[src/rtl/byte_result_pipe_if.sv]
// Byte-unit writeback bus: stage-3 result in, RegTable writeback and forwarding out.
// Ports: wb_* / branch_is_taken / fwd_addr_* flow into the pipe (driven by the master);
//        rt_*, fwd_data_*/fwd_hit_* and writes_retired flow back out (driven by the slave).
interface byte_result_pipe_if;
  logic [0:127] wb_data;
  logic [0:6]   wb_reg_addr;
  logic         wb_enable_reg_write;
  logic         branch_is_taken;
  logic [0:6]   fwd_addr_a;
  logic [0:6]   fwd_addr_b;
  logic [0:127] rt_data;
  logic [0:6]   rt_addr;
  logic         rt_reg_write;
  logic [0:127] fwd_data_a;
  logic         fwd_hit_a;
  logic [0:127] fwd_data_b;
  logic         fwd_hit_b;
  logic [31:0]  writes_retired;

  // Producer side: the byte unit / decode stage feeding the pipe.
  modport master (
    output wb_data, wb_reg_addr, wb_enable_reg_write, branch_is_taken,
    output fwd_addr_a, fwd_addr_b,
    input  rt_data, rt_addr, rt_reg_write,
    input  fwd_data_a, fwd_hit_a, fwd_data_b, fwd_hit_b, writes_retired
  );

  // The result pipe itself.
  modport slave (
    input  wb_data, wb_reg_addr, wb_enable_reg_write, branch_is_taken,
    input  fwd_addr_a, fwd_addr_b,
    output rt_data, rt_addr, rt_reg_write,
    output fwd_data_a, fwd_hit_a, fwd_data_b, fwd_hit_b, writes_retired
  );
endinterface

[src/rtl/byte_result_pipe.sv]
// Purpose: 4-deep result shift pipe (S4..S7) for the Byte unit with RegTable writeback
//          from S7, two combinational forwarding lookups and a retired-write counter.
// Latency: input to rt_* exactly 4 rising edges; forwarding is combinational from S4..S7.
// Backpressure: none -- the pipe shifts every edge; a taken branch squashes only the capture.
// Ports: clock, reset (async, active-high); bus (slave modport of byte_result_pipe_if).
module byte_result_pipe #(
  parameter int FIRST_STAGE = 4
) (
  input  logic             clock,
  input  logic             reset,
  byte_result_pipe_if.slave bus
);

  typedef struct packed {
    logic [0:127] data;
    logic [0:6]   addr;
    logic         wr;
  } entry_t;

  typedef struct packed {
    logic         hit;
    logic [0:127] data;
  } fwd_t;

  // Stage numbers are labels only; storage index 0 is the capture stage.
  localparam int STAGE_WB = FIRST_STAGE + 3;

  function automatic int stage_idx(input int stage);
    return stage - FIRST_STAGE;
  endfunction

  localparam int WB_IDX = stage_idx(STAGE_WB);

  entry_t [3:0] stage_q;
  entry_t       cap_d;
  logic [31:0]  retired_q;
  logic [31:0]  retired_d;
  fwd_t         fwd_a;
  fwd_t         fwd_b;

  // Youngest-wins lookup: scan oldest to youngest so a younger match overwrites.
  function automatic fwd_t lookup(input logic [0:6] a, input entry_t [3:0] st);
    fwd_t r;
    r = '0;
    for (int i = 3; i >= 0; i--) begin
      if (st[i].wr && (st[i].addr == a)) begin
        r.hit  = 1'b1;
        r.data = st[i].data;
      end
    end
    return r;
  endfunction

  always_comb begin
    cap_d      = '0;
    cap_d.data = bus.wb_data;
    cap_d.addr = bus.wb_reg_addr;
    // A taken branch kills only the result being captured; older entries still retire.
    cap_d.wr   = bus.wb_enable_reg_write & ~bus.branch_is_taken;
  end

  always_comb begin
    retired_d = retired_q;
    if (stage_q[WB_IDX].wr) begin
      retired_d = retired_q + 32'd1;
    end
  end

  always_comb begin
    fwd_a = lookup(bus.fwd_addr_a, stage_q);
    fwd_b = lookup(bus.fwd_addr_b, stage_q);
  end

  always_ff @(posedge clock or posedge reset) begin
    if (reset) begin
      stage_q   <= '0;
      retired_q <= '0;
    end else begin
      stage_q[0] <= cap_d;
      for (int i = 1; i < 4; i++) begin
        stage_q[i] <= stage_q[i-1];
      end
      retired_q <= retired_d;
    end
  end

  assign bus.rt_data        = stage_q[WB_IDX].data;
  assign bus.rt_addr        = stage_q[WB_IDX].addr;
  assign bus.rt_reg_write   = stage_q[WB_IDX].wr;
  assign bus.fwd_hit_a      = fwd_a.hit;
  assign bus.fwd_data_a     = fwd_a.data;
  assign bus.fwd_hit_b      = fwd_b.hit;
  assign bus.fwd_data_b     = fwd_b.data;
  assign bus.writes_retired = retired_q;

endmodule

[src/flat_wrapper.sv]
// flat-port wrapper written by rule: the top's interface ports become plain ports
module byte_result_pipe_flat 
#(
  parameter int FIRST_STAGE = 4
)
  (clock, reset, bus_wb_data, bus_wb_reg_addr, bus_wb_enable_reg_write, bus_branch_is_taken, bus_fwd_addr_a, bus_fwd_addr_b, bus_rt_data, bus_rt_addr, bus_rt_reg_write, bus_fwd_data_a, bus_fwd_hit_a, bus_fwd_data_b, bus_fwd_hit_b, bus_writes_retired);
  byte_result_pipe_if bus_i ();
  input  logic clock;
  input  logic reset;
  input wire logic [$bits(bus_i.wb_data)-1:0] bus_wb_data;
  input wire logic [$bits(bus_i.wb_reg_addr)-1:0] bus_wb_reg_addr;
  input wire logic [$bits(bus_i.wb_enable_reg_write)-1:0] bus_wb_enable_reg_write;
  input wire logic [$bits(bus_i.branch_is_taken)-1:0] bus_branch_is_taken;
  input wire logic [$bits(bus_i.fwd_addr_a)-1:0] bus_fwd_addr_a;
  input wire logic [$bits(bus_i.fwd_addr_b)-1:0] bus_fwd_addr_b;
  output wire logic [$bits(bus_i.rt_data)-1:0] bus_rt_data;
  output wire logic [$bits(bus_i.rt_addr)-1:0] bus_rt_addr;
  output wire logic [$bits(bus_i.rt_reg_write)-1:0] bus_rt_reg_write;
  output wire logic [$bits(bus_i.fwd_data_a)-1:0] bus_fwd_data_a;
  output wire logic [$bits(bus_i.fwd_hit_a)-1:0] bus_fwd_hit_a;
  output wire logic [$bits(bus_i.fwd_data_b)-1:0] bus_fwd_data_b;
  output wire logic [$bits(bus_i.fwd_hit_b)-1:0] bus_fwd_hit_b;
  output wire logic [$bits(bus_i.writes_retired)-1:0] bus_writes_retired;
  assign bus_i.wb_data = bus_wb_data;
  assign bus_i.wb_reg_addr = bus_wb_reg_addr;
  assign bus_i.wb_enable_reg_write = bus_wb_enable_reg_write;
  assign bus_i.branch_is_taken = bus_branch_is_taken;
  assign bus_i.fwd_addr_a = bus_fwd_addr_a;
  assign bus_i.fwd_addr_b = bus_fwd_addr_b;
  assign bus_rt_data = bus_i.rt_data;
  assign bus_rt_addr = bus_i.rt_addr;
  assign bus_rt_reg_write = bus_i.rt_reg_write;
  assign bus_fwd_data_a = bus_i.fwd_data_a;
  assign bus_fwd_hit_a = bus_i.fwd_hit_a;
  assign bus_fwd_data_b = bus_i.fwd_data_b;
  assign bus_fwd_hit_b = bus_i.fwd_hit_b;
  assign bus_writes_retired = bus_i.writes_retired;
  byte_result_pipe #(.FIRST_STAGE(FIRST_STAGE)) u_core (.clock(clock), .reset(reset), .bus(bus_i));
endmodule
[config.mk]
export PLATFORM = asap7
export DESIGN_NAME = byte_result_pipe_flat
export DESIGN_NICKNAME = d
export VERILOG_FILES = /design/src/rtl/byte_result_pipe_if.sv /design/src/rtl/byte_result_pipe.sv /design/src/flat_wrapper.sv
export SDC_FILE = /design/constraint.sdc
export NUM_CORES = 1
export LEC_CHECK = 0
export ABC_AREA = 1
export BUFFER_PORTS_ARGS = -buffer_cell BUFx2_ASAP7_75t_R
export CAP_MARGIN = 20
export CORE_MARGIN = 2
export CORE_UTILIZATION = 50
export CORNER = WC
export CTS_CLUSTER_DIAMETER = 15
export DETAILED_ROUTE_END_ITERATION = 6
export PLACE_DENSITY = 0.76
export SYNTH_ARGS = -nofsm -noshare
export SYNTH_HDL_FRONTEND = slang
export SYNTH_SLANG_ARGS = --single-unit
[constraint.sdc]
# times in ps, capacitances in fF
create_clock -name clock -period 3020 [get_ports clock]
set_input_delay 302 -clock clock [delete_from_list [all_inputs] [get_ports clock]]
set_output_delay 302 -clock clock [all_outputs]
set_load 2 [all_outputs]
==> impl_metrics.json, run 1 <==
{
  "power_density_nw_per_um2": 629,
  "finalCriticalPeriod_ps": 1359,
  "cts_resized": 0,
  "grt_max_degree": 84,
  "cp_slowest_stage_delay_ps": 146,
  "maxCapViolations": 0,
  "netlist_instances": 3270,
  "routabilityCongestion": 0.585,
  "grt_pass1_wl_mm": 17.8,
  "die_h_um": 34.8,
  "syn-cell-area_um2": 474,
  "p_switching_uw": 94.9,
  "grt_usage": 0.115,
  "die-width_um": 34.8,
  "clk_pin_slew_worst_paths_ps": 23,
  "hold_viol_final": 0,
  "slew_headroom": -0.0399,
  "p_leak_nw": 6440,
  "crit_fanout": 40,
  "io_pins": 579,
  "overflow": 0,
  "grt_pass1_vias": 28389,
  "initial_core_util": 0.506,
  "drv_slew": 19,
  "total_power_uw": 336,
  "post-place-ws_ps": 1692,
  "core_um2": 937,
  "status": "finished, violations left",
  "fmax_ghz": 0.736,
  "rsz0062_at_grt": "no",
  "sequentialPowerShare": 0.472,
  "p_clk_frac": 0.412,
  "cts_sinks": 576,
  "layout.nets": 4318,
  "critPathKind": "in -> out",
  "area_delta_synth_final_pct": 12.8,
  "p_comb_frac": 0.116,
  "hp-class": "reg -> reg",
  "cp.arrival_ps": 1057,
  "clock-root-buffer": "BUFx8",
  "critPathLaunchType": "input port",
  "fin_tns_setup_ps": 0,
  "vias_per_cell": 7.13,
  "crit_chain": "BUFx2 -> XOR2x1 -> NAND2x1 -> NOR2x1 -> NAND2x2 -> BUFx5 -> BUFx3 -> NOR3x1 -> NOR2x1 -> OAI21x1 -> BUFx2",
  "worst_pin_slew_ps": 333,
  "period_share": 0.450,
  "hold_buffers": 0,
  "dieArea_um2": 1210,
  "ant_nets": 0,
  "required_ps": 2718,
  "cts_setup_buffers": 0,
  "fin_ws_ps": 1661,
  "antennaDiodeCount": 0,
  "async_reset_ff_frac": 1.00,
  "ys_types": 36,
  "cp_slowest_cell": "BUFx3",
  "drive_gt1_frac": 0.185,
  "intPower_uw": 235,
  "switching_share": 0.282,
  "drc": 0,
  "yosys_warnings": 1,
  "cts_tree": "done",
  "routed_wirelength_mm": 11.9,
  "drt_iter0_drc": 676,
  "htreeDepth": 2,
  "cts_buffers": 36,
  "drt_pass1_iterations": 5,
  "endpoint_kind": "output port",
  "crit_family": "buffers and inverters",
  "clock_latency_ps": 135,
  "critPathBufInv": 4,
  "violations": "max-slew violations",
  "setup_viol": 0,
  "portBuffers": 578,
  "yosys_register_bits": 576,
  "rows": 113,
  "vias": 31877,
  "synth_area_per_cell_um2": 0.145,
  "wire_per_inst_um": 2.66,
  "synth_ff_type": "DFFASRHQNx1",
  "ir_drop_mv": 0.362,
  "ys_seq_area_frac": 0.461,
  "place.detailed.hpwl_mm": 8.62,
  "clock_path_buffers": 3,
  "finalClockSkew_ps": 12.1
}
-- area by class of cell --
class / instances / area [um2]
clock inverters: 6 / 0.612
multi-input cells: 1760 / 195
inverters: 595 / 26.3
fillers: 4737 / 403
flip-flops and latches: 576 / 218
clock buffers: 56 / 13.9
tie cells: 576 / 25.2
repair buffers: 620 / 47.1
well taps: 283 / 8.25
-- layer usage --
metal,track usage,up-vias,routed length [um]
M7,0,-,0
M6,0,0,0
M5,0.0295,4,505
M4,0.0492,377,1700
M3,0.225,2539,5640
M2,0.265,17779,4040
M1,-,11178,-
-- per-stage QoR --
step                cells  hold slack, ps  utilization  instance area, um2
detailed placement   4410            78.1        0.555                 520
global placement     4410            77.8        0.555                 520
global route         4472            72.1        0.570                 535
floorplan            3845            76.9            -                 499
CTS                  4472            68.9        0.570                 535
finish               4472            66.6        0.570                 535
-- state kept, by name, summed over array words and instances (netlist names) --
signal / flops
u_core.bus.rt_data: 128
u_core.bus.rt_reg_write: 1
u_core.bus.writes_retired: 32
u_core.bus.rt_addr: 7
u_core.stage_q: 408
-- power by group through the flow --
stage	sequential (mW)	combinational, mW	clock, mW
4_1_cts	0.159	0.0389	0.140
2_1_floorplan	0.162	0.0305	0
5_1_grt	0.159	0.0411	0.145
3_5_place_dp	0.161	0.0388	0
3_3_place_gp	0.161	0.0385	0
6_report	0.159	0.0389	0.139
-- Yosys cell counts (32+ instances only) --
library cell    n  area share
BUFx4f         32      0.0079
BUFx3          45      0.0083
OAI21x1       517        0.13
XOR2x2         32       0.011
BUFx2         186       0.029
INVx1         588       0.054
NOR3x1        259       0.088
BUFx6f         47       0.014
DFFASRHQNx1   576        0.46
NOR2x1        305       0.056
AO21x1        259       0.048
NAND2x1       284       0.052
-- cells in the final DEF (no fill, tap or decap), types with 10 or more instances in the layout --
master | netlist | routed
AND2x2 | 11 | 11
AND3x1 | 10 | 10
AO21x1 | 259 | 259
AOI21x1 | 16 | 16
BUFx16f | 0 | 32
BUFx2 | 186 | 586
BUFx5 | 3 | 22
BUFx6f | 47 | 11
BUFx8 | 4 | 11
DFFASRHQNx1 | 576 | 576
INVx1 | 588 | 587
NAND2x1 | 284 | 284
NOR2x1 | 305 | 305
NOR3x1 | 259 | 259
OAI21x1 | 517 | 517
TIEHIx1 | 1 | 576
XNOR2x1 | 12 | 12
XNOR2x2 | 17 | 17
XOR2x2 | 32 | 32
-- path summary, 6_finish.rpt --
kind,endpoint,startpoint,slack [ps],cells past startpoint
max,bus_fwd_data_b[76],bus_fwd_addr_b[5],1661,11
min,u_core.stage_q[162]$_DFF_PP0_,u_core.stage_q[26]$_DFF_PP0_,67,1
max reg2reg,u_core.bus.writes_retired[27]$_DFFE_PP0P_,u_core.bus.rt_reg_write$_DFF_PP0_,2524,6
min reg2reg,u_core.stage_q[162]$_DFF_PP0_,u_core.stage_q[26]$_DFF_PP0_,67,1
max in group asynchronous,u_core.stage_q[72]$_DFF_PP0_,reset,2416,4
min in group asynchronous,u_core.stage_q[117]$_DFF_PP0_,reset,215,2
-- worst register-to-register path, stage delays in order (launching register included) --
cell and delay (ps):
DFFASRHQNx1 135, NOR2x2 60, NAND2x2 34, NOR2x2 34, NAND3x2 63, NOR3x1 70, XOR2x2 64
-- kinds of logic after synthesis --
kind of cell           synth area share
XOR/XNOR                         0.0217
AND/OR/NAND/NOR                   0.208
flip-flops                        0.461
other                         0.0000923
AO/OA/AOI/OAI                     0.181
buffers and inverters             0.128
(Power assumes the default switching activity.)
==> run 2: changes to the inputs <==
--- a/config.mk
+++ b/config.mk
@@ -5,7 +5,7 @@
 export SDC_FILE = /design/constraint.sdc
 export NUM_CORES = 1
 export LEC_CHECK = 0
-export ABC_AREA = 1
+export ABC_AREA = 0
 export BUFFER_PORTS_ARGS = -buffer_cell BUFx2_ASAP7_75t_R
 export CAP_MARGIN = 20
 export CORE_MARGIN = 2
@@ -13,7 +13,7 @@
 export CORNER = WC
 export CTS_CLUSTER_DIAMETER = 15
 export DETAILED_ROUTE_END_ITERATION = 6
-export PLACE_DENSITY = 0.76
+export PLACE_DENSITY = 0.74
 export SYNTH_ARGS = -nofsm -noshare
 export SYNTH_HDL_FRONTEND = slang
 export SYNTH_SLANG_ARGS = --single-unit
==> constraint.sdc (replaced) <==
# times in ps, capacitances in fF
create_clock -name clock -period 1270 [get_ports clock]
set_input_delay 127 -clock clock [delete_from_list [all_inputs] [get_ports clock]]
set_output_delay 127 -clock clock [all_outputs]
set_load 2 [all_outputs]
==> run 2 against run 1 <==
Net effect: the run still ends with max-slew violations unresolved; power increased by 130%; count of clock-buffer cells in the layout decreased by 2; core utilization increased by 3.7 points; hold slack got worse by 49 ps; global-route usage increased by 1.1 points; synthesized cell count decreased by 19%; flip-flop and latch count unchanged; final cell count decreased by 10%; first-iteration DRC count increased by 47%; sequential power increased by 140%; critical path type is now reg -> out; largest cell class unchanged.
==> impl_metrics.json, run 2 <==
{
  "final_cell_mix": "735 x BUFx2, 581 x INVx1, 576 x DFFASRHQNx1, 576 x TIEHIx1, 259 x AO21x1",
  "routed_wirelength_mm": 11.4,
  "ant_nets": 0,
  "cts_tree": "done",
  "core_um2": 792,
  "clock-root-buffer": "BUFx8",
  "maxCapViolations": 0,
  "initial_core_util": 0.505,
  "grt_pass1_wl_mm": 16.5,
  "place.detailed.hpwl_mm": 7.95,
  "async_reset_ff_frac": 1.00,
  "p_leak_nw": 5700,
  "ys_seq_area_frac": 0.546,
  "clock_path_buffers": 3,
  "overflow": 0,
  "worst_pin_slew_ps": 321,
  "die-width_um": 32.3,
  "clk_pin_slew_worst_paths_ps": 25,
  "intPower_uw": 562,
  "sequentialPowerShare": 0.482,
  "syn-cell-area_um2": 400,
  "yosys_warnings": 1,
  "synth_most_common_cell": "INVx1",
  "cp.arrival_ps": 911,
  "critPathLaunchType": "flip-flop",
  "multi_input_area_um2": 132,
  "die_h_um": 32.3,
  "netlist_instances": 2662,
  "fill_cells": 4049,
  "endpoint_kind": "output port",
  "area_delta_synth_final_pct": 20.3,
  "p_clk_frac": 0.414,
  "critPathKind": "reg -> out",
  "top_register": "u_core.stage_q",
  "finalClockSkew_ps": 11.6,
  "fin_ws_ps": 232,
  "drv_slew": 3,
  "io_pins": 579,
  "antennaDiodeCount": 0,
  "vias": 29892,
  "synth.area.top_cells": "DFFASRHQNx1 55%, OAI22x1 9.4%, OA21x2 6.6%, INVx1 6.4%, BUFx2 5.8%",
  "slew_headroom": -0.00185,
  "fin_tns_setup_ps": 0,
  "drt_pass1_iterations": 6,
  "p_comb_frac": 0.104,
  "grt_pass1_vias": 26401,
  "yosys.area.top_type": "DFFASRHQNx1",
  "power_density_nw_per_um2": 1630,
  "grt_max_degree": 90,
  "switching_share": 0.274,
  "wire_per_inst_um": 2.84,
  "final-seq-area_um2": 218,
  "cts_buffers": 35,
  "hold_viol_final": 0,
  "finalCriticalPeriod_ps": 1038,
  "synth.top_cells.by_count": "582 x INVx1, 576 x DFFASRHQNx1, 319 x BUFx2",
  "htreeDepth": 2,
  "total_power_uw": 781,
  "drt_iter0_drc": 995,
  "layout.nets": 3870,
  "hp-class": "in -> reg",
  "synth_top_area_frac": 0.546,
  "period_share": 0.817,
  "ir_drop_mv": 0.854,
  "p_switching_uw": 214,
  "post-place-ws_ps": 336,
  "rows": 104,
  "crit_fanout": 47,
  "vias_per_cell": 7.47,
  "yosys_register_bits": 576,
  "postLayoutCoreUtil": 0.607,
  "drc": 0,
  "largest_reg_flops": 408,
  "required_ps": 1143,
  "ys_types": 28,
  "violations": "max-slew violations",
  "dieArea_um2": 1040,
  "setup_viol": 0,
  "clock_latency_ps": 132,
  "synth_ff_type": "DFFASRHQNx1",
  "final_common_cell": "BUFx2",
  "fmax_ghz": 0.964,
  "portBuffers": 578,
  "reg2regPathDepth": 6,
  "cts_sinks": 576,
  "min_path_cells": 2,
  "rsz0062_at_grt": "no",
  "grt_usage": 0.126,
  "synth_area_per_cell_um2": 0.150,
  "routabilityCongestion": 0.577,
  "drive_gt1_frac": 0.350,
  "status": "finished, violations left"
}
run 2: changes by cell type in the layout (fill, tap and decap cells not counted), sizes merged, moves of 20 or more:
cell / before / now
BUF: 676 / 817
NAND2: 292 / 3
NOR2: 313 / 5
NOR3: 259 / 2
OA21: 4 / 257
OA211: 0 / 128
OAI21: 517 / 8
OAI22: 2 / 257
OR3: 4 / 143
OR4: 0 / 20
XNOR2: 29 / 62
XOR2: 34 / 10
run 2: worst max-delay path, cell delays in order (launching register included):
cell and delay, ps:
DFFASRHQNx1 103, XNOR2x2 64, OR4x1 60, OR5x1 146, NAND2x1 151, BUFx6f 82, OA21x2 61, OAI22x1 18
BUFx2 46
run 2: area by class of cell:
cell class / instances / area share
Sequential cell: 576 / 0.454
Multi-Input combinational cell: 1183 / 0.275
Timing Repair Buffer: 763 / 0.119
Inverter: 582 / 0.0532
Tie cell: 576 / 0.0524
Clock buffer: 54 / 0.0286
Tap cell: 261 / 0.0158
Clock inverter: 8 / 0.00130
run 2: power groups by stage:
stage | clock network [mW] | registers (mW) | logic [mW]
3_3_place_gp | 0 | 0.382 | 0.0741
3_5_place_dp | 0 | 0.382 | 0.0748
4_1_cts | 0.325 | 0.376 | 0.0809
6_report | 0.323 | 0.377 | 0.0813
2_1_floorplan | 0 | 0.381 | 0.0555
5_1_grt | 0.338 | 0.378 | 0.0859
run 2: routing by layer:
layer	track usage	up-vias	routed length, um	part of all wire
M3	0.255	2949	5470	0.48
M4	0.0551	469	1810	0.16
M5	0.0368	2	592	0.052
M6	0	2	0	0
M2	0.274	16329	3480	0.31
M7	0.000535	-	5	0.00044
M1	-	10141	-	-
run 2: cell families (layout without fill, tap and decap cells):
logic type / count (synthesis) / after routing / synth area share
flip-flops: 576 / 576 / 0.546
other: 1 / 576 / 0.000109
AND/OR/NAND/NOR: 200 / 200 / 0.0457
XOR/XNOR: 72 / 72 / 0.0290
AO/OA/AOI/OAI: 911 / 911 / 0.257
buffers and inverters: 902 / 1407 / 0.122
run 2: repair_timing:
| item | CTS | global route |
|---|---|---|
| gates resized for setup | 0 | 0 |
| hold buffers | 135 | 0 |
| endpoints found under the hold margin | 135 | 0 |
| setup buffers | 0 | 0 |
run 2: path summary, 6_finish.rpt:
check                                                   from                                   endpoint  slack [ps]
max                            u_core.stage_q[277]$_DFF_PP0_                         bus_fwd_data_b[57]         232
max in group asynchronous                              reset              u_core.stage_q[100]$_DFF_PP0_         849
min reg2reg                    u_core.stage_q[383]$_DFF_PP0_           u_core.bus.rt_data[24]$_DFF_PP0_          69
min in group asynchronous                              reset              u_core.stage_q[179]$_DFF_PP0_          25
max reg2reg                u_core.bus.rt_reg_write$_DFF_PP0_  u_core.bus.writes_retired[31]$_DFFE_PP0P_         634
min                                          bus_wb_data[48]               u_core.stage_q[56]$_DFF_PP0_          18
run 2: stage by stage:
| step | instances | hold slack, ps | cell area [um2] |
|---|---|---|---|
| after floorplan | 3237 | 77.1 | 425 |
| after global placement | 3805 | 79.3 | 456 |
| after detailed placement | 3805 | 80.0 | 456 |
| after CTS | 4002 | 10.5 | 480 |
| after global routing | 4003 | 9.24 | 481 |
| final | 4003 | 17.6 | 481 |
==> run 3: changes to the inputs <==
--- a/config.mk
+++ b/config.mk
@@ -5,7 +5,7 @@
 export SDC_FILE = /design/constraint.sdc
 export NUM_CORES = 1
 export LEC_CHECK = 0
-export ABC_AREA = 0
+export ABC_AREA = 1
 export BUFFER_PORTS_ARGS = -buffer_cell BUFx2_ASAP7_75t_R
 export CAP_MARGIN = 20
 export CORE_MARGIN = 2
@@ -13,7 +13,7 @@
 export CORNER = WC
 export CTS_CLUSTER_DIAMETER = 15
 export DETAILED_ROUTE_END_ITERATION = 6
-export PLACE_DENSITY = 0.74
+export PLACE_DENSITY = 0.76
 export SYNTH_ARGS = -nofsm -noshare
 export SYNTH_HDL_FRONTEND = slang
 export SYNTH_SLANG_ARGS = --single-unit
==> constraint.sdc (replaced) <==
# times in ps, capacitances in fF
create_clock -name clock -period 840 [get_ports clock]
set_input_delay 84 -clock clock [delete_from_list [all_inputs] [get_ports clock]]
set_output_delay 84 -clock clock [all_outputs]
set_load 2 [all_outputs]
==> run 3 against run 2 <==
Net effect: the flow still finishes with violations (max-slew violations); clock skew up 0.27 ps; final cell count grew 24%; via count grew 15%; largest cell class unchanged; non-clock buffer count grew 333.
==> impl_metrics.json, run 3 (synthesis gave the netlist of run 1 again) <==
{
  "p_leak_nw": 7000,
  "finalClockSkew_ps": 11.9,
  "die_h_um": 34.8,
  "grt_usage": 0.121,
  "cts_sinks": 576,
  "wl_m2_mm": 4.15,
  "endpoint": "bus_fwd_data_a[127]",
  "min_path_cells": 3,
  "power_density_nw_per_um2": 2150,
  "portBuffers": 578,
  "dr_wl_m3_mm": 6.05,
  "drive_gt1_frac": 0.268,
  "wl_m4_mm": 1.91,
  "worst_pin_slew_ps": 332,
  "routed_wirelength_mm": 12.6,
  "critPathKind": "reg -> out",
  "place.detailed.hpwl_mm": 8.98,
  "fill_cells": 4576,
  "layout.nets": 4793,
  "dp_cells": 4480,
  "startpoint": "u_core.stage_q[278]$_DFF_PP0_",
  "hold_viol_final": 0,
  "drt_pass1_iterations": 4,
  "antennaDiodeCount": 0,
  "ir_drop_mv": 1.36,
  "top_register": "u_core.stage_q",
  "status": "finished, violations left",
  "crit_fanout": 24,
  "fin_cells": 4946,
  "drc": 0,
  "cp.arrival_ps": 726,
  "clock_latency_ps": 135,
  "required_ps": 756,
  "whs_ps": 9.10,
  "htreeDepth": 2,
  "ant_nets": 0,
  "regToRegStartpoint": "u_core.bus.rt_reg_write$_DFF_PP0_",
  "fmax_ghz": 1.23,
  "core_um2": 937,
  "die-width_um": 34.8,
  "final_common_cell": "BUFx2",
  "wire_per_inst_um": 2.54,
  "area_delta_synth_final_pct": 20.4,
  "violations": "max-slew violations",
  "rr_endpoint": "u_core.bus.writes_retired[27]$_DFFE_PP0P_",
  "period_share": 0.964,
  "reg2regPathDepth": 6,
  "critPathLaunchType": "flip-flop",
  "grt_max_degree": 85,
  "postLayoutCoreUtil": 0.609,
  "final_cell_mix": "1044 x BUFx2, 587 x INVx1, 576 x DFFASRHQNx1, 576 x TIEHIx1, 517 x OAI21x1",
  "clk_pin_slew_worst_paths_ps": 23,
  "cts_buffers": 35,
  "initial_core_util": 0.506,
  "grt_pass1_wl_mm": 18.7,
  "cts_tree": "done",
  "rows": 113,
  "hp-class": "in -> reg",
  "slew_headroom": -0.0362,
  "drt_iter0_drc": 711,
  "vias_per_cell": 6.93,
  "maxCapViolations": 0,
  "largest_reg_flops": 408,
  "overflow": 0,
  "rsz0062_at_grt": "no",
  "drv_slew": 13,
  "endpoint_kind": "output port",
  "io_pins": 579,
  "vias": 34292,
  "clock-root-buffer": "BUFx8",
  "dieArea_um2": 1210,
  "setup_viol": 0,
  "total_power_mw": 1.22,
  "fin_tns_setup_ps": 0,
  "r2r_slack_ps": 332,
  "clock_path_buffers": 3,
  "finalCriticalPeriod_ps": 810,
  "routabilityCongestion": 0.592,
  "grt_pass1_vias": 30835
}
[run 3: power by group]
group | internal (mW) | switching, mW
Sequential | 0.531 | 0.0349
Clock | 0.277 | 0.226
Combinational | 0.0606 | 0.0883
[run 3: how the worst min path moves through the flow]
stage	from	end	slack (ps)
floorplan	bus_wb_data[92]	u_core.stage_q[100]$_DFF_PP0_	65
global placement	u_core.stage_q[133]$_DFF_PP0_	u_core.stage_q[269]$_DFF_PP0_	78
detailed placement	u_core.stage_q[44]$_DFF_PP0_	u_core.stage_q[180]$_DFF_PP0_	78
CTS	bus_wb_data[64]	u_core.stage_q[72]$_DFF_PP0_	0.1
global route	bus_wb_data[96]	u_core.stage_q[104]$_DFF_PP0_	0.2
finish	bus_wb_data[87]	u_core.stage_q[95]$_DFF_PP0_	9
[run 3: area by class of cell]
class,instances,area [um2],share of cell area
inverters,595,26.4,0.0463
tie cells,576,25.2,0.0442
well taps,283,8.25,0.0145
clock inverters,5,0.671,0.00118
flip-flops and latches,576,218,0.383
clock buffers,55,14.1,0.0248
repair buffers,1096,82.6,0.145
multi-input cells,1760,195,0.342
[run 3: what timing repair did]
action                                  4_1_cts  5_1_grt
hold buffers                                392        9
setup buffers                                 0        5
gates resized for setup                       0        5
hold endpoints to repair                    190        9
endpoints found under the setup margin        0       36
[run 3: per-layer routing]
| metal | global-route usage | up-vias | share of wire |
|---|---|---|---|
| M1 | - | 12131 | - |
| M2 | 0.278 | 18894 | 0.33 |
| M3 | 0.240 | 2836 | 0.48 |
| M4 | 0.0490 | 425 | 0.15 |
| M5 | 0.0273 | 6 | 0.036 |
| M6 | 0 | 0 | 0.00016 |
| M7 | 0 | - | 0 |
[run 3: critical path, cell delays in order, from the launching register on]
cell	delay [ps]
DFFASRHQNx1	132
XNOR2x1	50
NOR2x1	30
NAND2x2	19
NOR2x2	31
BUFx6f	64
BUFx2	119
NOR3x1	51
NOR2x1	29
OAI21x1	20
BUFx2	39
[run 3: per-stage QoR]
stage	instance area, um2	worst slack, ps
finish	571	30.2
global route	571	0.517
CTS	569	17.9
detailed placement	526	163
global placement	526	165
floorplan	499	64.4
